==> src/rtl/vram_console_writer.sv <==
// vram_console_writer: turns a byte stream into VRAM writes for the LCD text
// layer. It keeps a cursor on a COLS x ROWS grid, handles CR/LF/BS, and blanks
// rows and the whole screen. Build option: CONSOLE_CLEAR_ON_RESET_EN makes
// the block clear the whole screen as soon as reset is released.
module vram_console_writer #(
  parameter int          COLS   = 60,
  parameter int          ROWS   = 17,
  parameter int          ADDR_W = 10,
  parameter logic [7:0]  BLANK  = 8'h20
) (
  input  logic              clk,
  input  logic              rst_n,
  input  logic              ch_valid,
  input  logic [7:0]        ch_data,
  output logic              ch_ready,
  input  logic              clr_req,
  output logic [ADDR_W-1:0] v_ada,
  output logic              v_cea,
  output logic [7:0]        v_din,
  output logic [5:0]        cur_col,
  output logic [4:0]        cur_row,
  output logic              busy
);

  typedef enum logic [1:0] {IDLE, CLR_ROW, CLR_ALL} state_t;

  localparam logic [ADDR_W-1:0] COLS_A    = ADDR_W'(COLS);
  localparam logic [ADDR_W-1:0] LAST_ADDR = ADDR_W'(COLS * ROWS - 1);
  localparam logic [5:0]        LAST_COL  = 6'(COLS - 1);
  localparam logic [4:0]        LAST_ROW  = 5'(ROWS - 1);

`ifdef CONSOLE_CLEAR_ON_RESET_EN
  localparam state_t RESET_STATE = CLR_ALL;
`else
  localparam state_t RESET_STATE = IDLE;
`endif

  state_t            state_q, state_d;
  logic [5:0]        col_q, col_d;
  logic [4:0]        row_q, row_d;
  logic [ADDR_W-1:0] base_q, base_d;   // row_base: row_q * COLS, kept by stepping
  logic [ADDR_W-1:0] waddr_q, waddr_d; // address walker for the clear sequences
  logic [ADDR_W-1:0] v_ada_q, v_ada_d;
  logic [7:0]        v_din_q, v_din_d;
  logic              v_cea_q, v_cea_d;

  logic [ADDR_W-1:0] cur_addr;
  logic [ADDR_W-1:0] nl_base;
  logic [4:0]        nl_row;
  logic              take_nl;

  assign cur_addr = base_q + ADDR_W'(col_q);

  // Next row and its base address, wrapping the last row back to the top
  always_comb begin
    if (row_q == LAST_ROW) begin
      nl_row  = '0;
      nl_base = '0;
    end else begin
      nl_row  = row_q + 5'd1;
      nl_base = base_q + COLS_A;
    end
  end

  // Next-state logic: byte decode, clear sequencing and the VRAM write port
  always_comb begin
    state_d = state_q;
    col_d   = col_q;
    row_d   = row_q;
    base_d  = base_q;
    waddr_d = waddr_q;
    v_ada_d = v_ada_q;
    v_din_d = v_din_q;
    v_cea_d = 1'b0;
    take_nl = 1'b0;

    if (clr_req) begin
      // Full clear wins over everything, including a pending byte
      state_d = CLR_ALL;
      waddr_d = '0;
      col_d   = '0;
      row_d   = '0;
      base_d  = '0;
    end else begin
      unique case (state_q)
        IDLE: begin
          if (ch_valid) begin
            unique case (ch_data)
              8'h0D: col_d = '0;
              8'h0A: take_nl = 1'b1;
              8'h08: begin
                if (col_q != 6'd0) begin
                  col_d   = col_q - 6'd1;
                  v_cea_d = 1'b1;
                  v_ada_d = cur_addr - ADDR_W'(1);
                  v_din_d = BLANK;
                end
              end
              default: begin
                v_cea_d = 1'b1;
                v_ada_d = cur_addr;
                v_din_d = ch_data;
                if (col_q == LAST_COL) take_nl = 1'b1;
                else                   col_d   = col_q + 6'd1;
              end
            endcase
          end
        end
        CLR_ROW: begin
          v_cea_d = 1'b1;
          v_ada_d = waddr_q;
          v_din_d = BLANK;
          if (waddr_q == base_q + (COLS_A - ADDR_W'(1))) state_d = IDLE;
          else                                           waddr_d = waddr_q + ADDR_W'(1);
        end
        CLR_ALL: begin
          v_cea_d = 1'b1;
          v_ada_d = waddr_q;
          v_din_d = BLANK;
          if (waddr_q == LAST_ADDR) begin
            state_d = IDLE;
            col_d   = '0;
            row_d   = '0;
            base_d  = '0;
          end else begin
            waddr_d = waddr_q + ADDR_W'(1);
          end
        end
        default: state_d = IDLE;
      endcase

      if (take_nl) begin
        col_d   = '0;
        row_d   = nl_row;
        base_d  = nl_base;
        waddr_d = nl_base;
        state_d = CLR_ROW;
      end
    end
  end

  // State and output registers; reset drops any write in flight at once
  always_ff @(posedge clk or negedge rst_n) begin
    if (!rst_n) begin
      state_q <= RESET_STATE;
      col_q   <= '0;
      row_q   <= '0;
      base_q  <= '0;
      waddr_q <= '0;
      v_ada_q <= '0;
      v_din_q <= '0;
      v_cea_q <= 1'b0;
    end else begin
      state_q <= state_d;
      col_q   <= col_d;
      row_q   <= row_d;
      base_q  <= base_d;
      waddr_q <= waddr_d;
      v_ada_q <= v_ada_d;
      v_din_q <= v_din_d;
      v_cea_q <= v_cea_d;
    end
  end

  assign ch_ready = (state_q == IDLE) && !clr_req;
  assign busy     = (state_q != IDLE);
  assign v_ada    = v_ada_q;
  assign v_din    = v_din_q;
  assign v_cea    = v_cea_q;
  assign cur_col  = col_q;
  assign cur_row  = row_q;

endmodule

==> config.mk <==
export PLATFORM = asap7
export DESIGN_NAME = vram_console_writer
export DESIGN_NICKNAME = d
export VERILOG_FILES = /design/src/rtl/vram_console_writer.sv
export SDC_FILE = /design/constraint.sdc
export NUM_CORES = 1
export LEC_CHECK = 0
export ABC_AREA = 1
export BUFFER_PORTS_ARGS = -buffer_cell BUFx2_ASAP7_75t_R
export CAP_MARGIN = 20
export CORE_MARGIN = 1.5
export CORE_UTILIZATION = 40
export CORNER = BC
export CTS_BUF_LIST = BUFx4_ASAP7_75t_R
export DETAILED_ROUTE_END_ITERATION = 12
export PLACE_DENSITY_LB_ADDON = 0.1
export SYNTH_ARGS = -nofsm -noshare
export SYNTH_HDL_FRONTEND = slang
export SYNTH_SLANG_ARGS = --single-unit
==> constraint.sdc <==
# times in ps, capacitances in fF
create_clock -name clk -period 300 [get_ports clk]
set_input_delay 30 -clock clk [delete_from_list [all_inputs] [get_ports clk]]
set_output_delay 30 -clock clk [all_outputs]
set_load 1 [all_outputs]
==> asap7_excerpts/config.mk <==
# Excerpt of asap7/config.mk
# A value set with ?= is a default, which the design's own settings replace.
export DONT_USE_CELLS          = *x1p*_ASAP7* *xp*_ASAP7*
export DONT_USE_CELLS          += SDF* ICG*
export PLACE_DENSITY ?= 0.60
export MIN_ROUTING_LAYER       ?= M2
export MIN_CLK_ROUTING_LAYER   ?= M4
export MAX_ROUTING_LAYER       ?= M7
==> asap7_excerpts/tech.lef <==
# Excerpt of asap7/lef/asap7_tech_1x_201209.lef
LAYER M2
  TYPE ROUTING ;
  DIRECTION HORIZONTAL ;
  WIDTH 0.018 ;
  PITCH 0.045 0.036 ;
END M2
LAYER M3
  TYPE ROUTING ;
  DIRECTION VERTICAL ;
  PITCH 0.036 ;
  WIDTH 0.018 ;
END M3
LAYER M4
  TYPE ROUTING ;
  DIRECTION HORIZONTAL ;
  PITCH 0.048 ;
  WIDTH 0.024 ;
END M4
LAYER M5
  TYPE ROUTING ;
  DIRECTION VERTICAL ;
  PITCH 0.048 ;
  WIDTH 0.024 ;
END M5
LAYER M6
  TYPE ROUTING ;
  DIRECTION HORIZONTAL ;
  PITCH 0.064 ;
  WIDTH 0.032 ;
END M6
LAYER M7
  TYPE ROUTING ;
  DIRECTION VERTICAL ;
  PITCH 0.064 ;
  WIDTH 0.032 ;
  TYPE ROUTING ;
  DIRECTION VERTICAL ;
END M7
# Excerpt of asap7/lef/asap7sc7p5t_28_R_1x_220121a.lef
SITE asap7sc7p5t
  CLASS CORE ;
  SIZE 0.054 BY 0.270 ;
END asap7sc7p5t
==> asap7_excerpts/setRC.tcl <==
# Excerpt of asap7/setRC.tcl
# Resistance in kohm and capacitance in fF, per um of wire. Final timing uses extracted values instead.
set_layer_rc -layer M2 -resistance 4.62311E-02 -capacitance 1.84542E-01
set_layer_rc -layer M3 -resistance 3.63251E-02 -capacitance 1.53955E-01
set_layer_rc -layer M4 -resistance 2.03083E-02 -capacitance 1.89434E-01
set_layer_rc -layer M5 -resistance 1.93005E-02 -capacitance 1.71593E-01
set_layer_rc -layer M6 -resistance 1.18619E-02 -capacitance 1.76146E-01
set_layer_rc -layer M7 -resistance 1.25311E-02 -capacitance 1.47030E-01
set_wire_rc -signal -resistance 3.23151E-02 -capacitance 1.73323E-01
set_wire_rc -clock -resistance 5.13971E-02 -capacitance 1.44549E-01
==> asap7_excerpts/cells.lib <==
/* Parts of the Liberty data used for synthesis and timing (excerpt, values as in the source).
   Cells: for some kinds of gate, the type with the most instances after synthesis of the first run.
   Some cells of the worst setup path after synthesis of the first run are included. Some of that
   path's arcs have their delay table, with only the index points near the path's slews and loads.
   Further tables are examples, with their first few index points only. Units and nominal
   conditions, the same in each file, are given once. Everything else is left out. */
/* asap7/lib/NLDM/asap7sc7p5t_AO_RVT_FF_nldm_211120.lib.gz */
library (asap7sc7p5t_AO_RVT_FF_nldm_211120) {
  delay_model : table_lookup;
  capacitive_load_unit (1,ff);
  leakage_power_unit : "1pW";
  time_unit : "1ps";
  voltage_unit : "1V";
  nom_temperature : 0;
  nom_voltage : 0.77;
  operating_conditions (PVT_0P77V_0C) {
    process : 1;
    temperature : 0;
    voltage : 0.77;
  }
  lu_table_template (delay_template_7x7_x1) {
    variable_1 : input_net_transition;
    variable_2 : total_output_net_capacitance;
  }
  cell (AOI21x1_ASAP7_75t_R) {
    area : 0.11664;
    pin (Y) {
      direction : output;
      function : "(!A1 * !B) + (!A2 * !B)";
      max_capacitance : 23.04;
      timing () {
        related_pin : "A2";
        timing_sense : negative_unate;
        timing_type : combinational;
        cell_rise (delay_template_7x7_x1) {
          index_1 ("5, 10, 20");
          index_2 ("1.44, 2.88, 5.76");
          values ( \
            "9.43794, 13.1391, 20.4504", \
            "10.6628, 14.3608, 21.6687", \
            "12.7651, 16.7629, 24.143" \
          );
        }
      }
    }
    pin (A1) {
      direction : input;
      capacitance : 1.23979;
    }
    pin (A2) {
      direction : input;
      capacitance : 1.08977;
    }
    pin (B) {
      direction : input;
      capacitance : 1.24162;
    }
  }
}
/* asap7/lib/NLDM/asap7sc7p5t_INVBUF_RVT_FF_nldm_220122.lib.gz */
library (asap7sc7p5t_INVBUF_RVT_FF_nldm_211120) {
  cell (INVx1_ASAP7_75t_R) {
    area : 0.04374;
    leakage_power () {
      value : 32.6162;
    }
    pin (Y) {
      direction : output;
      function : "!A";
      max_capacitance : 46.08;
    }
    pin (A) {
      direction : input;
      capacitance : 0.683716;
    }
  }
}
/* asap7/lib/NLDM/asap7sc7p5t_OA_RVT_FF_nldm_211120.lib.gz */
library (asap7sc7p5t_OA_RVT_FF_nldm_211120) {
  lu_table_template (delay_template_7x7_x1) {
    variable_1 : input_net_transition;
    variable_2 : total_output_net_capacitance;
  }
  cell (OAI21x1_ASAP7_75t_R) {
    area : 0.11664;
    pin (Y) {
      direction : output;
      function : "(!A1 * !A2) + (!B)";
      max_capacitance : 46.08;
      timing () {
        related_pin : "A1";
        timing_sense : negative_unate;
        timing_type : combinational;
        cell_rise (delay_template_7x7_x1) {
          index_1 ("10, 20");
          index_2 ("1.44, 2.88");
          values ( \
            "11.0154, 14.7337", \
            "13.9745, 17.9575" \
          );
        }
      }
    }
    pin (A1) {
      direction : input;
      capacitance : 1.23921;
    }
    pin (A2) {
      direction : input;
      capacitance : 1.07892;
    }
    pin (B) {
      direction : input;
      capacitance : 1.37889;
    }
  }
}
/* asap7/lib/NLDM/asap7sc7p5t_SIMPLE_RVT_FF_nldm_211120.lib.gz */
library (asap7sc7p5t_SIMPLE_RVT_FF_nldm_250407) {
  lu_table_template (delay_template_7x7) {
    variable_1 : input_net_transition;
    variable_2 : total_output_net_capacitance;
  }
  cell (AND2x4_ASAP7_75t_R) {
    area : 0.1458;
    pin (Y) {
      direction : output;
      function : "(A * B)";
      max_capacitance : 184.32;
      timing () {
        related_pin : "A";
        timing_sense : positive_unate;
        timing_type : combinational;
        cell_rise (delay_template_7x7) {
          index_1 ("5, 10, 20");
          index_2 ("2.88, 5.76");
          values ( \
            "14.1591, 16.6576", \
            "15.1338, 17.6328", \
            "16.8354, 19.3491" \
          );
        }
      }
    }
    pin (A) {
      direction : input;
      capacitance : 1.12829;
    }
    pin (B) {
      direction : input;
      capacitance : 1.0873;
    }
  }
  cell (NAND2x1_ASAP7_75t_R) {
    area : 0.08748;
    cell_leakage_power : 73.0228;
    leakage_power () {
      value : 73.0228;
    }
    pin (Y) {
      direction : output;
      function : "(!A) + (!B)";
      max_capacitance : 46.08;
    }
    pin (A) {
      direction : input;
      capacitance : 1.07898;
    }
    pin (B) {
      direction : input;
      capacitance : 1.08055;
    }
  }
  cell (NAND3x2_ASAP7_75t_R) {
    area : 0.2916;
    pin (Y) {
      direction : output;
      function : "(!A) + (!B) + (!C)";
      max_capacitance : 92.16;
      timing () {
        related_pin : "A";
        timing_sense : negative_unate;
        timing_type : combinational;
        cell_rise (delay_template_7x7) {
          index_1 ("10, 20, 40");
          index_2 ("5.76, 11.52, 23.04");
          values ( \
            "15.2641, 23.216, 38.7518", \
            "18.5609, 26.5269, 42.152", \
            "24.2868, 33.3329, 49.006" \
          );
        }
      }
    }
    pin (A) {
      direction : input;
      capacitance : 2.8911;
    }
    pin (B) {
      direction : input;
      capacitance : 2.82094;
    }
    pin (C) {
      direction : input;
      capacitance : 2.6173;
    }
  }
  cell (NOR2x1_ASAP7_75t_R) {
    area : 0.08748;
    cell_leakage_power : 45.8729;
    leakage_power () {
      value : 45.8729;
    }
    pin (Y) {
      direction : output;
      function : "(!A * !B)";
      max_capacitance : 46.08;
    }
    pin (A) {
      direction : input;
      capacitance : 1.08944;
    }
    pin (B) {
      direction : input;
      capacitance : 1.10419;
    }
  }
  cell (NOR3x2_ASAP7_75t_R) {
    area : 0.2916;
    pin (Y) {
      direction : output;
      function : "(!A * !B * !C)";
      max_capacitance : 92.16;
      timing () {
        related_pin : "B";
        timing_sense : negative_unate;
        timing_type : combinational;
        cell_fall (delay_template_7x7) {
          index_1 ("20, 40");
          index_2 ("2.88, 5.76, 11.52");
          values ( \
            "14.7487, 18.503, 25.4829", \
            "18.8901, 23.7574, 31.7357" \
          );
        }
      }
    }
    pin (A) {
      direction : input;
      capacitance : 2.90047;
    }
    pin (B) {
      direction : input;
      capacitance : 2.83544;
    }
    pin (C) {
      direction : input;
      capacitance : 2.63188;
    }
  }
  cell (XOR2x2_ASAP7_75t_R) {
    area : 0.16038;
    pin (Y) {
      direction : output;
      function : "(A * !B) + (!A * B)";
      max_capacitance : 92.16;
      timing () {
        related_pin : "A";
        timing_sense : non_unate;
        timing_type : combinational;
        cell_rise (delay_template_7x7) {
          index_1 ("20, 40");
          index_2 ("1.44, 2.88, 5.76");
          values ( \
            "27.5547, 30.1879, 34.6614", \
            "31.3886, 34.001, 38.463" \
          );
        }
      }
    }
    pin (A) {
      direction : input;
      capacitance : 0.995826;
    }
    pin (B) {
      direction : input;
      capacitance : 1.08174;
    }
  }
}
/* asap7/lib/NLDM/asap7sc7p5t_SEQ_RVT_FF_nldm_220123.lib */
library (asap7sc7p5t_SEQ_RVT_FF_nldm_220123) {
  lu_table_template (delay_template_7x7) {
    variable_1 : input_net_transition;
    variable_2 : total_output_net_capacitance;
  }
  power_lut_template (passive_power_template_7x1) {
    variable_1 : input_transition_time;
  }
  cell (DFFASRHQNx1_ASAP7_75t_R) {
    area : 0.37908;
    leakage_power () {
      value : 190.671;
    }
    pin (QN) {
      direction : output;
      function : "IQN";
      max_capacitance : 46.08;
      timing () {
        related_pin : "CLK";
        timing_sense : non_unate;
        timing_type : rising_edge;
        cell_fall (delay_template_7x7) {
          index_1 ("5, 10");
          index_2 ("2.88, 5.76");
          values ( \
            "46.7566, 56.3899", \
            "48.2945, 57.9249" \
          );
        }
      }
    }
    pin (CLK) {
      direction : input;
      capacitance : 0.503152;
      internal_power () {
        when : "(!D * !RESETN * !SETN * !QN)";
        rise_power (passive_power_template_7x1) {
          index_1 ("5, 10");
          values ( \
            "0.3345, 0.32966" \
          );
        }
      }
    }
    pin (D) {
      direction : input;
      capacitance : 0.623429;
    }
    pin (RESETN) {
      direction : input;
      capacitance : 0.802909;
    }
    pin (SETN) {
      direction : input;
      capacitance : 1.16446;
    }
    ff (IQN,IQNN) {
      clear : "!SETN";
      clocked_on : "CLK";
      next_state : "!D";
      preset : "!RESETN";
    }
  }
}
== Use of the excerpt's cells after synthesis of the first run ==
{| class="wikitable"
|+ Instances and area
! library cell !! count !! area of all instances (um^2)
|-
| INVx1 || 84 || 3.674
|-
| NAND2x1 || 58 || 5.074
|-
| NOR2x1 || 56 || 4.899
|-
| DFFASRHQNx1 || 52 || 19.712
|-
| XOR2x2 || 40 || 6.415
|-
| OAI21x1 || 38 || 4.432
|-
| AOI21x1 || 16 || 1.866
|-
| NAND3x2 || 2 || 0.583
|-
| NOR3x2 || 2 || 0.583
|-
| AND2x4 || 2 || 0.292
|-
| other types (28) || 173 || 19.756
|-
| all cells || 523 || 67.287
|}

== Cell delays on the worst setup path before layout of the first run ==
Ideal clock, no wire load.

* Kind: register to register
* Launch clock arrival: 0.0 ps

{| class="wikitable"
|+ Arc by arc
! library cell !! arc !! edge in and out !! input slew (ps) !! load capacitance (fF) !! arc delay (ps)
|-
| DFFASRHQNx1 || CLK to QN || rise to fall || 0.0 || 3.33 || 46.7
|-
| BUFx4f || A to Y || fall to fall || 29.0 || 7.24 || 22.8
|-
| NAND2x2 || B to Y || fall to rise || 13.0 || 2.05 || 9.6
|-
| AND2x4 || A to Y || rise to rise || 12.0 || 5.03 || 17.4
|-
| INVx3 || A to Y || rise to fall || 11.5 || 2.17 || 5.9
|-
| AOI21x1 || A2 to Y || fall to rise || 6.7 || 5.39 || 19.9
|-
| XOR2x2 || A to Y || rise to rise || 38.2 || 2.18 || 32.4
|-
| NOR2x1 || B to Y || rise to fall || 11.6 || 1.22 || 8.8
|-
| OAI21x1 || A1 to Y || fall to rise || 15.6 || 2.74 || 16.1
|-
| NOR3x2 || B to Y || rise to fall || 22.9 || 3.97 || 16.8
|-
| NAND3x2 || A to Y || fall to rise || 22.7 || 14.16 || 31.0
|-
| NAND3x1 || A to Y || rise to fall || 53.7 || 1.08 || 11.3
|-
| NAND2x1 || B to Y || fall to rise || 17.4 || 0.62 || 9.1
|}

* Data arrival time: 247.9 ps
* Data required time: 284.9 ps
* Path slack: 37.0 ps

==> results.py, run 1 <==
metrics = {
    "sta": {
        "clock_skew_ps": 3.31,
        "slew_headroom_pct": 42.5,
        "rsz0062_at_grt": "no",
        "min_period_ps": 275,
        "fmaxAchievable_mhz": 3640,
        "tightest_slew_ps": 184,
        "setup_viol": 0,
        "setup_tns_ps": 0,
        "finalHoldViolations": 0,
        "fin_crit_sh_pct": 91.6,
        "drv_slew": 0,
        "layout_setup_ws_ps": 25.2,
    },
    "clock_tree": {
        "clockBufferDepth": 2,
        "htree_levels": 2,
        "cts-resized-gates": 0,
        "cts_setup_buffers": 0,
        "cts_tree": "done",
        "clkLatencyLatePin_ps": 46,
        "path_clk_slew_ps": 23,
        "ctsHoldBuffers": 6,
        "cts_sinks": 52,
        "clock-root-buffer": "BUFx4",
        "numCtsBuffers": 5,
    },
    "global_route": {
        "grt_first_pass_wirelength_um": 2190,
        "first_global_vias": 4281,
        "grt_max_degree": 53,
        "grt.total_usage_pct": 6.51,
        "grt_overflow": 0,
    },
    "power": {
        "p_per_area_nw_per_um2": 5560,
        "ir_drop_mv": 1.88,
        "leakagePower_nw": 42.3,
    },
    "die": {
        "initial_utilization_pct": 41.1,
        "die_x_um": 16.0,
        "die_h_um": 16.0,
        "rows": 47,
        "dieArea_um2": 255,
        "core_area_um2": 164,
        "io_pins": 44,
    },
    "logic_synthesis": {
        "synth-xor-area-share_pct": 12.2,
        "synth_fa_ha_area_share_pct": 0.802,
        "synth_compound_area_share_pct": 19.0,
        "yosysSeqAreaShare_pct": 29.3,
        "ys_types": 38,
        "synth_comb_area_leader": "simple AND/OR/NAND/NOR gates",
        "netlist_area_um2": 67.3,
        "synth.area.top_cells": "DFFASRHQNx1 (29%), XOR2x2 (9.5%), NAND2x1 (7.5%)",
        "syn_area_per_cell_um2": 0.129,
        "synth_area_leader_cell": "DFFASRHQNx1",
        "synth-simple-area-share_pct": 29.6,
        "yosysWarnings": 1,
        "synthCells": 523,
        "ys_seq_elements": 52,
        "netlist.area_leader.share_pct": 29.3,
    },
    "worst_setup_path": {
        "arrival_ps": 307,
        "required_ps": 333,
        "critPathLaunchType": "register",
        "endpoint_kind": "register",
        "critPathKind": "register to register",
        "crit_fanout": 4,
    },
    "detailed_routing": {
        "drt_wl_total_um": 1330,
        "ant_nets": 0,
        "drt_first_pass_iters": 3,
        "routed_via_density": 6.31,
        "drc_errors": 0,
        "vias": 4526,
        "wire_per_inst_um": 1.85,
        "drtIter0Drc": 84,
    },
    "placement": {
        "dp_hpwl_um": 1070,
        "place_ws_ps": 26.2,
        "gp_congestion": 0.532,
        "port_buffers": 43,
    },
    "outcome": {
        "status": "finished, final reports clean",
    },
    "final_layout": {
        "syn2layout_area_growth_pct": 12.8,
        "nets": 636,
        "diodes": 0,
        "drive_above_1_share_pct": 26.6,
    },
    "min_path": {
        "hp-class": "input pin to register",
    },
    "run": {
        "cap_violations": 0,
    },
}
==> final timing paths <==
| path | from | endpoint | slack [ps] | cells past startpoint |
|---|---|---|---|---|
| max | base_q[0]$_DFFE_PN0P_ | v_ada[9]$_DFFE_PN0P_ | 25 | 13 |
| min | clr_req | state_q[1]$_DFFE_PN0P_ | 8 | 3 |
| max reg2reg | base_q[0]$_DFFE_PN0P_ | v_ada[9]$_DFFE_PN0P_ | 25 | 13 |
| min reg2reg | v_ada[6]$_DFFE_PN0P_ | v_ada[6]$_DFFE_PN0P_ | 40 | 1 |
| max in group asynchronous | rst_n | cur_col[4]$_DFFE_PN0P_ | 248 | 1 |
| min in group asynchronous | rst_n | waddr_q[9]$_DFFE_PN0P_ | 15 | 1 |
==> sequential cells by signal (all words and copies together) (netlist names) <==
signal   flops
cur_col      6
v_cea        1
cur_row      5
v_din        8
state_q      2
v_ada       10
waddr_q     10
base_q      10
==> cells in the final DEF (no fill, tap or decap) <==
cell type | netlist | final
AND2x2 | 15 | 15
AND2x4 | 2 | 2
AND3x1 | 16 | 16
AO21x1 | 21 | 21
AO22x1 | 7 | 7
AO32x1 | 5 | 5
AOI211x1 | 1 | 1
AOI21x1 | 16 | 16
AOI22x1 | 4 | 4
BUFx2 | 15 | 49
BUFx3 | 6 | 16
BUFx4 | 0 | 5
DFFASRHQNx1 | 52 | 52
FAx1 | 2 | 2
INVx1 | 84 | 84
INVx2 | 4 | 7
INVx3 | 2 | 2
MAJx2 | 1 | 1
NAND2x1 | 58 | 58
NAND2x2 | 2 | 2
NAND3x1 | 17 | 17
NAND3x2 | 2 | 2
NOR2x1 | 56 | 56
NOR2x2 | 2 | 2
NOR3x1 | 9 | 9
NOR3x2 | 2 | 2
OA211x2 | 1 | 1
OA21x2 | 8 | 8
OAI21x1 | 38 | 38
OAI22x1 | 10 | 10
OR2x2 | 2 | 2
OR4x1 | 5 | 5
OR5x1 | 3 | 3
TIEHIx1 | 1 | 52
XNOR2x2 | 10 | 10
XOR2x1 | 1 | 1
XOR2x2 | 40 | 40
==> synthesized netlist by cell type <==
master,n
INVx1,84
NAND2x1,58
NOR2x1,56
DFFASRHQNx1,52
XOR2x2,40
OAI21x1,38
AO21x1,21
NAND3x1,17
AND3x1,16
AOI21x1,16
AND2x2,15
BUFx2,15
OAI22x1,10
XNOR2x2,10
NOR3x1,9
OA21x2,8
AO22x1,7
BUFx3,6
AO32x1,5
OR4x1,5
AOI22x1,4
INVx2,4
OR5x1,3
AND2x4,2
BUFx6f,2
FAx1,2
INVx3,2
NAND2x2,2
NAND3x2,2
NOR2x2,2
NOR3x2,2
OR2x2,2
AOI211x1,1
BUFx4f,1
MAJx2,1
OA211x2,1
TIEHIx1,1
XOR2x1,1
==> stage by stage <==
step / std cells / power [mW] / instance area, µm² / hold WS [ps] / util (%)
floorplan: 574 / 0.264 / 69.5 / 13.1 / -
global placement: 703 / 0.291 / 74.8 / 39.6 / 45.7
detailed placement: 703 / 0.292 / 74.8 / 39.7 / 45.7
CTS: 717 / 0.427 / 75.9 / 7.17 / 46.3
global route: 717 / 0.442 / 75.9 / 6.94 / 46.3
finish: 717 / 0.422 / 75.9 / 8.37 / 46.3
==> per-layer routing <==
metal / GRT usage (%) / vias up / routed length [µm]
M7: 0 / - / 0
M6: 0 / 0 / 0
M5: 1.28 / 0 / 23
M4: 1.78 / 20 / 80
M3: 12.9 / 154 / 649
M2: 15.6 / 2552 / 577
M1: - / 1800 / -
==> power by group <==
part | total, mW | switching (mW) | leakage (nW) | internal [mW]
clock network | 0.135 | 0.0911 | 0.478 | 0.0438
logic | 0.108 | 0.0665 | 36.4 | 0.0411
registers | 0.179 | 0.00830 | 5.36 | 0.171
total | 0.422 | 0.166 | 42.3 | 0.256
==> cell type report <==
cell class | count | area (µm²)
Fill cell | 910 | 87.9
Tap cell | 94 | 2.74
Timing Repair Buffer | 65 | 4.97
Inverter | 90 | 4.05
Sequential cell | 52 | 19.7
Multi-Input combinational cell | 356 | 41.5
Tie cell | 52 | 2.27
Clock buffer | 5 | 0.510
Clock inverter | 3 | 0.175
==> cell families (layout without fill, tap and decap cells) <==
family / Yosys count / after routing
buffers and inverters: 114 / 163
DFF: 52 / 52
xor gates and xnor gates: 51 / 51
other: 1 / 52
and+or+nand+nor: 191 / 191
adders and majority gates: 3 / 3
AOI/OAI and AO/OA: 111 / 111
==> worst max-delay path, cell delays in order (launching register included) <==
cell         delay, ps
DFFASRHQNx1         59
NOR2x1              17
INVx1               13
FAx1                20
INVx1               18
NOR3x1              17
OAI21x1             15
XOR2x2              31
NOR2x1               9
NAND2x1             16
NOR3x1              17
OAI21x1             13
OAI21x1              8
NAND2x1              8
(Power assumes the default switching activity.)
==> run 2, diff against run 1 <==
--- a/config.mk
+++ b/config.mk
@@ -8,12 +8,15 @@
 export ABC_AREA = 1
 export BUFFER_PORTS_ARGS = -buffer_cell BUFx2_ASAP7_75t_R
 export CAP_MARGIN = 20
+export CELL_PAD_IN_SITES_DETAIL_PLACEMENT = 0
+export CELL_PAD_IN_SITES_GLOBAL_PLACEMENT = 1
 export CORE_MARGIN = 1.5
 export CORE_UTILIZATION = 40
 export CORNER = BC
 export CTS_BUF_LIST = BUFx4_ASAP7_75t_R
 export DETAILED_ROUTE_END_ITERATION = 12
-export PLACE_DENSITY_LB_ADDON = 0.1
+export PLACE_DENSITY = 0.78
+export SETUP_SLACK_MARGIN = 50.0
 export SYNTH_ARGS = -nofsm -noshare
 export SYNTH_HDL_FRONTEND = slang
 export SYNTH_SLANG_ARGS = --single-unit
==> results.py, run 2 (same netlist as run 1, synthesis figures left out) <==
metrics = {
    "placement": {
        "port_buffers": 43,
        "place_inst": 701,
        "place_ws_ps": 28.9,
        "gp_congestion": 0.535,
        "dp_hpwl_um": 1040,
    },
    "die": {
        "io_pins": 44,
        "initial_utilization_pct": 41.1,
        "die_h_um": 16.0,
        "rows": 47,
        "dieArea_um2": 255,
        "die_x_um": 16.0,
        "core_area_um2": 164,
    },
    "sta": {
        "hold_ws_ps": 6.57,
        "fmaxAchievable_mhz": 3790,
        "setup_tns_ps": 0,
        "layout_setup_ws_ps": 35.8,
        "drv_slew": 0,
        "rsz0062_at_grt": "yes",
        "clock_skew_ps": 3.97,
        "fin_crit_sh_pct": 88.1,
        "slew_headroom_pct": 42.2,
        "setup_viol": 0,
        "tightest_slew_ps": 185,
        "finalHoldViolations": 0,
        "min_period_ps": 264,
    },
    "final_layout": {
        "nFillCells": 880,
        "nets": 682,
        "diodes": 0,
        "fin_cells": 763,
        "drive_above_1_share_pct": 33.2,
        "final-seq-area_um2": 19.7,
        "multiInputGateArea_um2": 42.3,
        "layout_common_cells": "INVx1 (80), NAND2x1 (57), NOR2x1 (53), BUFx3 (53)",
        "syn2layout_area_growth_pct": 20.8,
        "layout_commonest_cell": "INVx1",
    },
    "min_path": {
        "hp-class": "input pin to register",
    },
    "worst_setup_path": {
        "cpLargestDelayFamily": "simple AND/OR/NAND/NOR gates",
        "crit_fanout": 5,
        "worst-path-buf-inv": 3,
        "crit_slowest_cell": "DFFASRHQNx1",
        "ff2ff_setup_slack_ps": 36,
        "crit_chain": "BUFx3, NAND2x2, AND2x4, INVx3, AOI21x1, XOR2x2, BUFx3, NAND2x1, AOI21x1, NAND3x1, NOR3x1, OAI21x1, NAND2x1",
        "endpoint_kind": "register",
        "critPathLaunchType": "register",
        "critPathKind": "register to register",
        "max_stage_delay_ps": 46,
        "arrival_ps": 307,
        "required_ps": 343,
    },
    "detailed_routing": {
        "wire_per_inst_um": 1.78,
        "drc_errors": 0,
        "drtIter0Drc": 104,
        "drt_wl_total_um": 1360,
        "vias": 4743,
        "routed_via_density": 6.22,
        "ant_nets": 0,
        "drt_first_pass_iters": 3,
    },
    "global_route": {
        "grt_first_pass_wirelength_um": 2220,
        "first_global_vias": 4448,
        "grt.total_usage_pct": 6.54,
        "grt_max_degree": 53,
        "grt_overflow": 0,
    },
    "clock_tree": {
        "htree_levels": 2,
        "cts_sinks": 52,
        "numCtsBuffers": 5,
        "clkLatencyLatePin_ps": 47,
        "clockBufferDepth": 2,
        "cts_tree": "done",
        "path_clk_slew_ps": 25,
        "clock-root-buffer": "BUFx4",
    },
    "outcome": {
        "status": "finished, final reports clean",
    },
    "power": {
        "leakagePower_nw": 49.9,
        "ir_drop_mv": 2.32,
        "p_per_area_nw_per_um2": 5410,
    },
    "run": {
        "cap_violations": 0,
    },
}
==> run 2: changes by cell type in the layout (fill, tap and decap cells not counted), moves of 2 or more <==
cell / change
INVx4: +2
INVx2: +2
NAND3x2: +3
BUFx6f: +8
NOR2x1: -3
NOR2x2: +3
INVx1: -4
BUFx3: +37
NAND3x1: -3
==> run 2: worst reg2reg max path: stages, from the launching register on <==
cell and delay [ps]:
DFFASRHQNx1 46, BUFx3 19, NAND2x2 9, AND2x4 18, INVx3 6, AOI21x1 21, XOR2x2 30, BUFx3 14
NAND2x1 8, AOI21x1 10, NAND3x1 26, NOR3x1 32, OAI21x1 16, NAND2x1 8
==> run 2: report_power, final <==
| group | leakage (nW) | switching (mW) | internal (mW) |
|---|---|---|---|
| registers | 5.36 | 0.00657 | 0.171 |
| clock network | 0.544 | 0.0967 | 0.0460 |
| logic | 44.0 | 0.0717 | 0.0475 |
==> run 2: layout make-up <==
cell class | instances | share of cell area [%]
clock inverter | 3 | 0.287
clock buffer | 5 | 0.628
inverter | 90 | 5.06
tap | 94 | 3.37
tie | 52 | 2.80
multi-input combinational | 357 | 52.1
timing repair buffer | 110 | 11.5
sequential | 52 | 24.3
==> run 2: what timing repair did <==
item | 4_1_cts | 5_1_grt
setup buffers | 24 | 23
gates cloned | 1 | 0
resized for setup | 9 | 5
endpoints found under the setup margin | 47 | 41
hold buffers | 6 | 0
hold endpoints to repair | 6 | 0
pin swaps | 26 | 14
==> run 2: path summary, 6_finish.rpt <==
| check | start | endpoint | depth (start not counted) |
|---|---|---|---|
| max | base_q[0]$_DFFE_PN0P_ | waddr_q[3]$_DFFE_PN0P_ | 13 |
| min | ch_data[7] | v_din[7]$_DFFE_PN0P_ | 3 |
| max reg2reg | base_q[0]$_DFFE_PN0P_ | waddr_q[3]$_DFFE_PN0P_ | 13 |
| min reg2reg | v_ada[5]$_DFFE_PN0P_ | v_ada[5]$_DFFE_PN0P_ | 1 |
| max in group asynchronous | rst_n | v_ada[3]$_DFFE_PN0P_ | 1 |
| min in group asynchronous | rst_n | waddr_q[7]$_DFFE_PN0P_ | 1 |
==> run 2: per-layer routing <==
layer / vias up / track usage (%) / wire length [µm]
M1: 1891 / - / -
M2: 2623 / 15.6 / 548
M3: 205 / 13.0 / 677
M4: 24 / 1.51 / 99
M5: 0 / 1.57 / 33
M6: 0 / 0 / 0
M7: - / 0 / 0
==> run 2: metrics by stage <==
step / instance area (µm²) / util, % / total power, mW
2_1_floorplan: 69.6 / - / 0.263
3_3_place_gp: 74.6 / 45.6 / 0.291
3_5_place_dp: 74.6 / 45.6 / 0.291
4_1_cts: 78.8 / 48.1 / 0.436
5_1_grt: 81.3 / 49.6 / 0.457
6_report: 81.3 / 49.6 / 0.439
==> run 3, diff against run 2 <==
--- a/config.mk
+++ b/config.mk
@@ -16,7 +16,6 @@
 export CTS_BUF_LIST = BUFx4_ASAP7_75t_R
 export DETAILED_ROUTE_END_ITERATION = 12
 export PLACE_DENSITY = 0.78
-export SETUP_SLACK_MARGIN = 50.0
 export SYNTH_ARGS = -nofsm -noshare
 export SYNTH_HDL_FRONTEND = slang
 export SYNTH_SLANG_ARGS = --single-unit
==> results.py, run 3 (same netlist as run 1, synthesis figures left out) <==
metrics = {
    "sta": {
        "tightest_slew_ps": 177,
        "fmaxAchievable_mhz": 3670,
        "finalHoldViolations": 0,
        "rsz0062_at_grt": "no",
        "drv_slew": 0,
        "fin_crit_sh_pct": 90.7,
        "setup_tns_ps": 0,
        "slew_headroom_pct": 44.8,
        "clock_skew_ps": 2.91,
        "min_period_ps": 272,
        "setup_viol": 0,
    },
    "detailed_routing": {
        "wire_per_inst_um": 1.79,
        "drtIter0Drc": 76,
        "drc_errors": 0,
        "drt_first_pass_iters": 2,
        "vias": 4487,
        "drt_wl_total_um": 1280,
        "ant_nets": 0,
        "routed_via_density": 6.26,
    },
    "die": {
        "dieArea_um2": 255,
        "core_area_um2": 164,
        "rows": 47,
        "die_h_um": 16.0,
        "die_x_um": 16.0,
        "initial_utilization_pct": 41.1,
        "io_pins": 44,
    },
    "final_layout": {
        "diodes": 0,
        "layout_common_cells": "INVx1 (84), NAND2x1 (58), NOR2x1 (56)",
        "nets": 637,
        "multiInputGateArea_um2": 41.5,
        "final-seq-area_um2": 19.7,
        "drive_above_1_share_pct": 26.6,
        "nFillCells": 905,
        "syn2layout_area_growth_pct": 12.9,
        "fin_cells": 717,
        "layout_commonest_cell": "INVx1",
    },
    "placement": {
        "dp_hpwl_um": 1060,
        "gp_congestion": 0.546,
        "place_inst": 704,
        "port_buffers": 43,
    },
    "power": {
        "power_frac_seq_pct": 42.7,
        "p_per_area_nw_per_um2": 5530,
        "p_switching_mw": 0.158,
        "power_frac_comb_pct": 25.7,
        "p_int_mw": 0.262,
        "pwr-share-clk_pct": 31.6,
        "leakagePower_nw": 42.4,
        "swShare_pct": 37.6,
        "ir_drop_mv": 2.06,
    },
    "global_route": {
        "first_global_vias": 4341,
        "grt_overflow": 0,
        "grt_first_pass_wirelength_um": 2140,
        "grt_max_degree": 53,
        "grt.total_usage_pct": 6.28,
    },
    "worst_setup_path": {
        "critical_path_depth": 12,
        "critPathLaunchType": "register",
        "crit_fanout": 4,
        "endpoint_kind": "register",
        "required_ps": 331,
        "cpLargestDelayFamily": "simple AND/OR/NAND/NOR gates",
        "critPathKind": "register to register",
        "max_stage_delay_ps": 58,
        "arrival_ps": 303,
        "ff2ff_path_depth": 12,
        "worst-path-buf-inv": 2,
        "crit_chain": "NOR2x1, INVx1, FAx1, INVx1, NOR3x1, OAI21x1, XOR2x2, NOR2x1, NAND2x1, XOR2x2, NAND2x1, AOI22x1",
        "crit_slowest_cell": "DFFASRHQNx1",
    },
    "clock_tree": {
        "clockBufferDepth": 2,
        "cts-resized-gates": 0,
        "cts_sinks": 52,
        "numCtsBuffers": 5,
        "clkLatencyLatePin_ps": 45,
        "clock-root-buffer": "BUFx4",
        "cts_setup_buffers": 0,
        "path_clk_slew_ps": 21,
        "htree_levels": 2,
        "cts_tree": "done",
    },
    "min_path": {
        "hold_path_depth": 3,
        "hp-class": "input pin to register",
    },
    "outcome": {
        "status": "finished, final reports clean",
    },
    "run": {
        "cap_violations": 0,
    },
}
[run 3: cell types whose count changed in the layout (fill, tap and decap cells not counted), sizes merged]
cell / previous run / this run
INV: 93 / 91
NOR3: 12 / 11
BUF: 115 / 72
[run 3: cell type report]
cell class                 instances  share of cell area (%)
inverter                          90                    5.34
timing repair buffer              66                    6.66
clock inverter                     1                  0.0768
clock buffer                       6                   0.806
multi-input combinational        356                    54.6
tie                               52                    2.99
tap                               94                    3.61
sequential                        52                    26.0
[run 3: path summary, 6_finish.rpt]
kind | start | endpoint | slack [ps]
worst max register to register | base_q[0]$_DFFE_PN0P_ | v_ada[7]$_DFFE_PN0P_ | 28
worst min register to register | v_ada[8]$_DFFE_PN0P_ | v_ada[8]$_DFFE_PN0P_ | 40
worst max-delay path | base_q[0]$_DFFE_PN0P_ | v_ada[7]$_DFFE_PN0P_ | 28
min in group asynchronous | rst_n | waddr_q[9]$_DFFE_PN0P_ | 17
worst min-delay path | ch_data[7] | v_din[7]$_DFFE_PN0P_ | 9
max in group asynchronous | rst_n | v_din[2]$_DFFE_PN0P_ | 250
[run 3: what timing repair did]
action | CTS | global route
endpoints found under the hold margin | 6 | 0
hold buffers | 6 | 0
endpoints found under the setup margin | 0 | 0
[run 3: worst register-to-register path, stage delays in order (launching register included)]
cell and delay [ps]:
DFFASRHQNx1 58, NOR2x1 17, INVx1 12, FAx1 19, INVx1 18, NOR3x1 17
OAI21x1 15, XOR2x2 31, NOR2x1 9, NAND2x1 16, XOR2x2 29, NAND2x1 8
AOI22x1 11
[run 3: per-stage QoR]
stage | setup WS (ps) | utilization, % | power [mW] | hold slack (ps) | area, µm²
2_1_floorplan | 37.0 | - | 0.264 | 13.1 | 69.5
6_report | 27.9 | 46.4 | 0.420 | 8.61 | 76.0
5_1_grt | 13.9 | 46.4 | 0.438 | 6.46 | 76.0
4_1_cts | 25.6 | 46.4 | 0.424 | 7.89 | 76.0
3_3_place_gp | 31.2 | 45.7 | 0.291 | 39.7 | 74.9
3_5_place_dp | 29.5 | 45.7 | 0.292 | 40.2 | 74.9
[run 3: power groups by stage]
stage | clock, mW | sequential, mW | combinational (mW)
floorplan | 0 | 0.182 | 0.0815
global placement | 0 | 0.185 | 0.106
detailed placement | 0 | 0.185 | 0.107
CTS | 0.136 | 0.179 | 0.109
global route | 0.143 | 0.180 | 0.115
finish | 0.132 | 0.179 | 0.108
[run 3: layer usage]
layer | GRT usage, % | vias to the layer above | wire length, µm
M1 | - | 1800 | -
M2 | 14.7 | 2496 | 527
M3 | 12.5 | 165 | 630
M4 | 1.63 | 26 | 90
M5 | 1.62 | 0 | 34
M6 | 0 | 0 | 0
M7 | 0 | - | 0
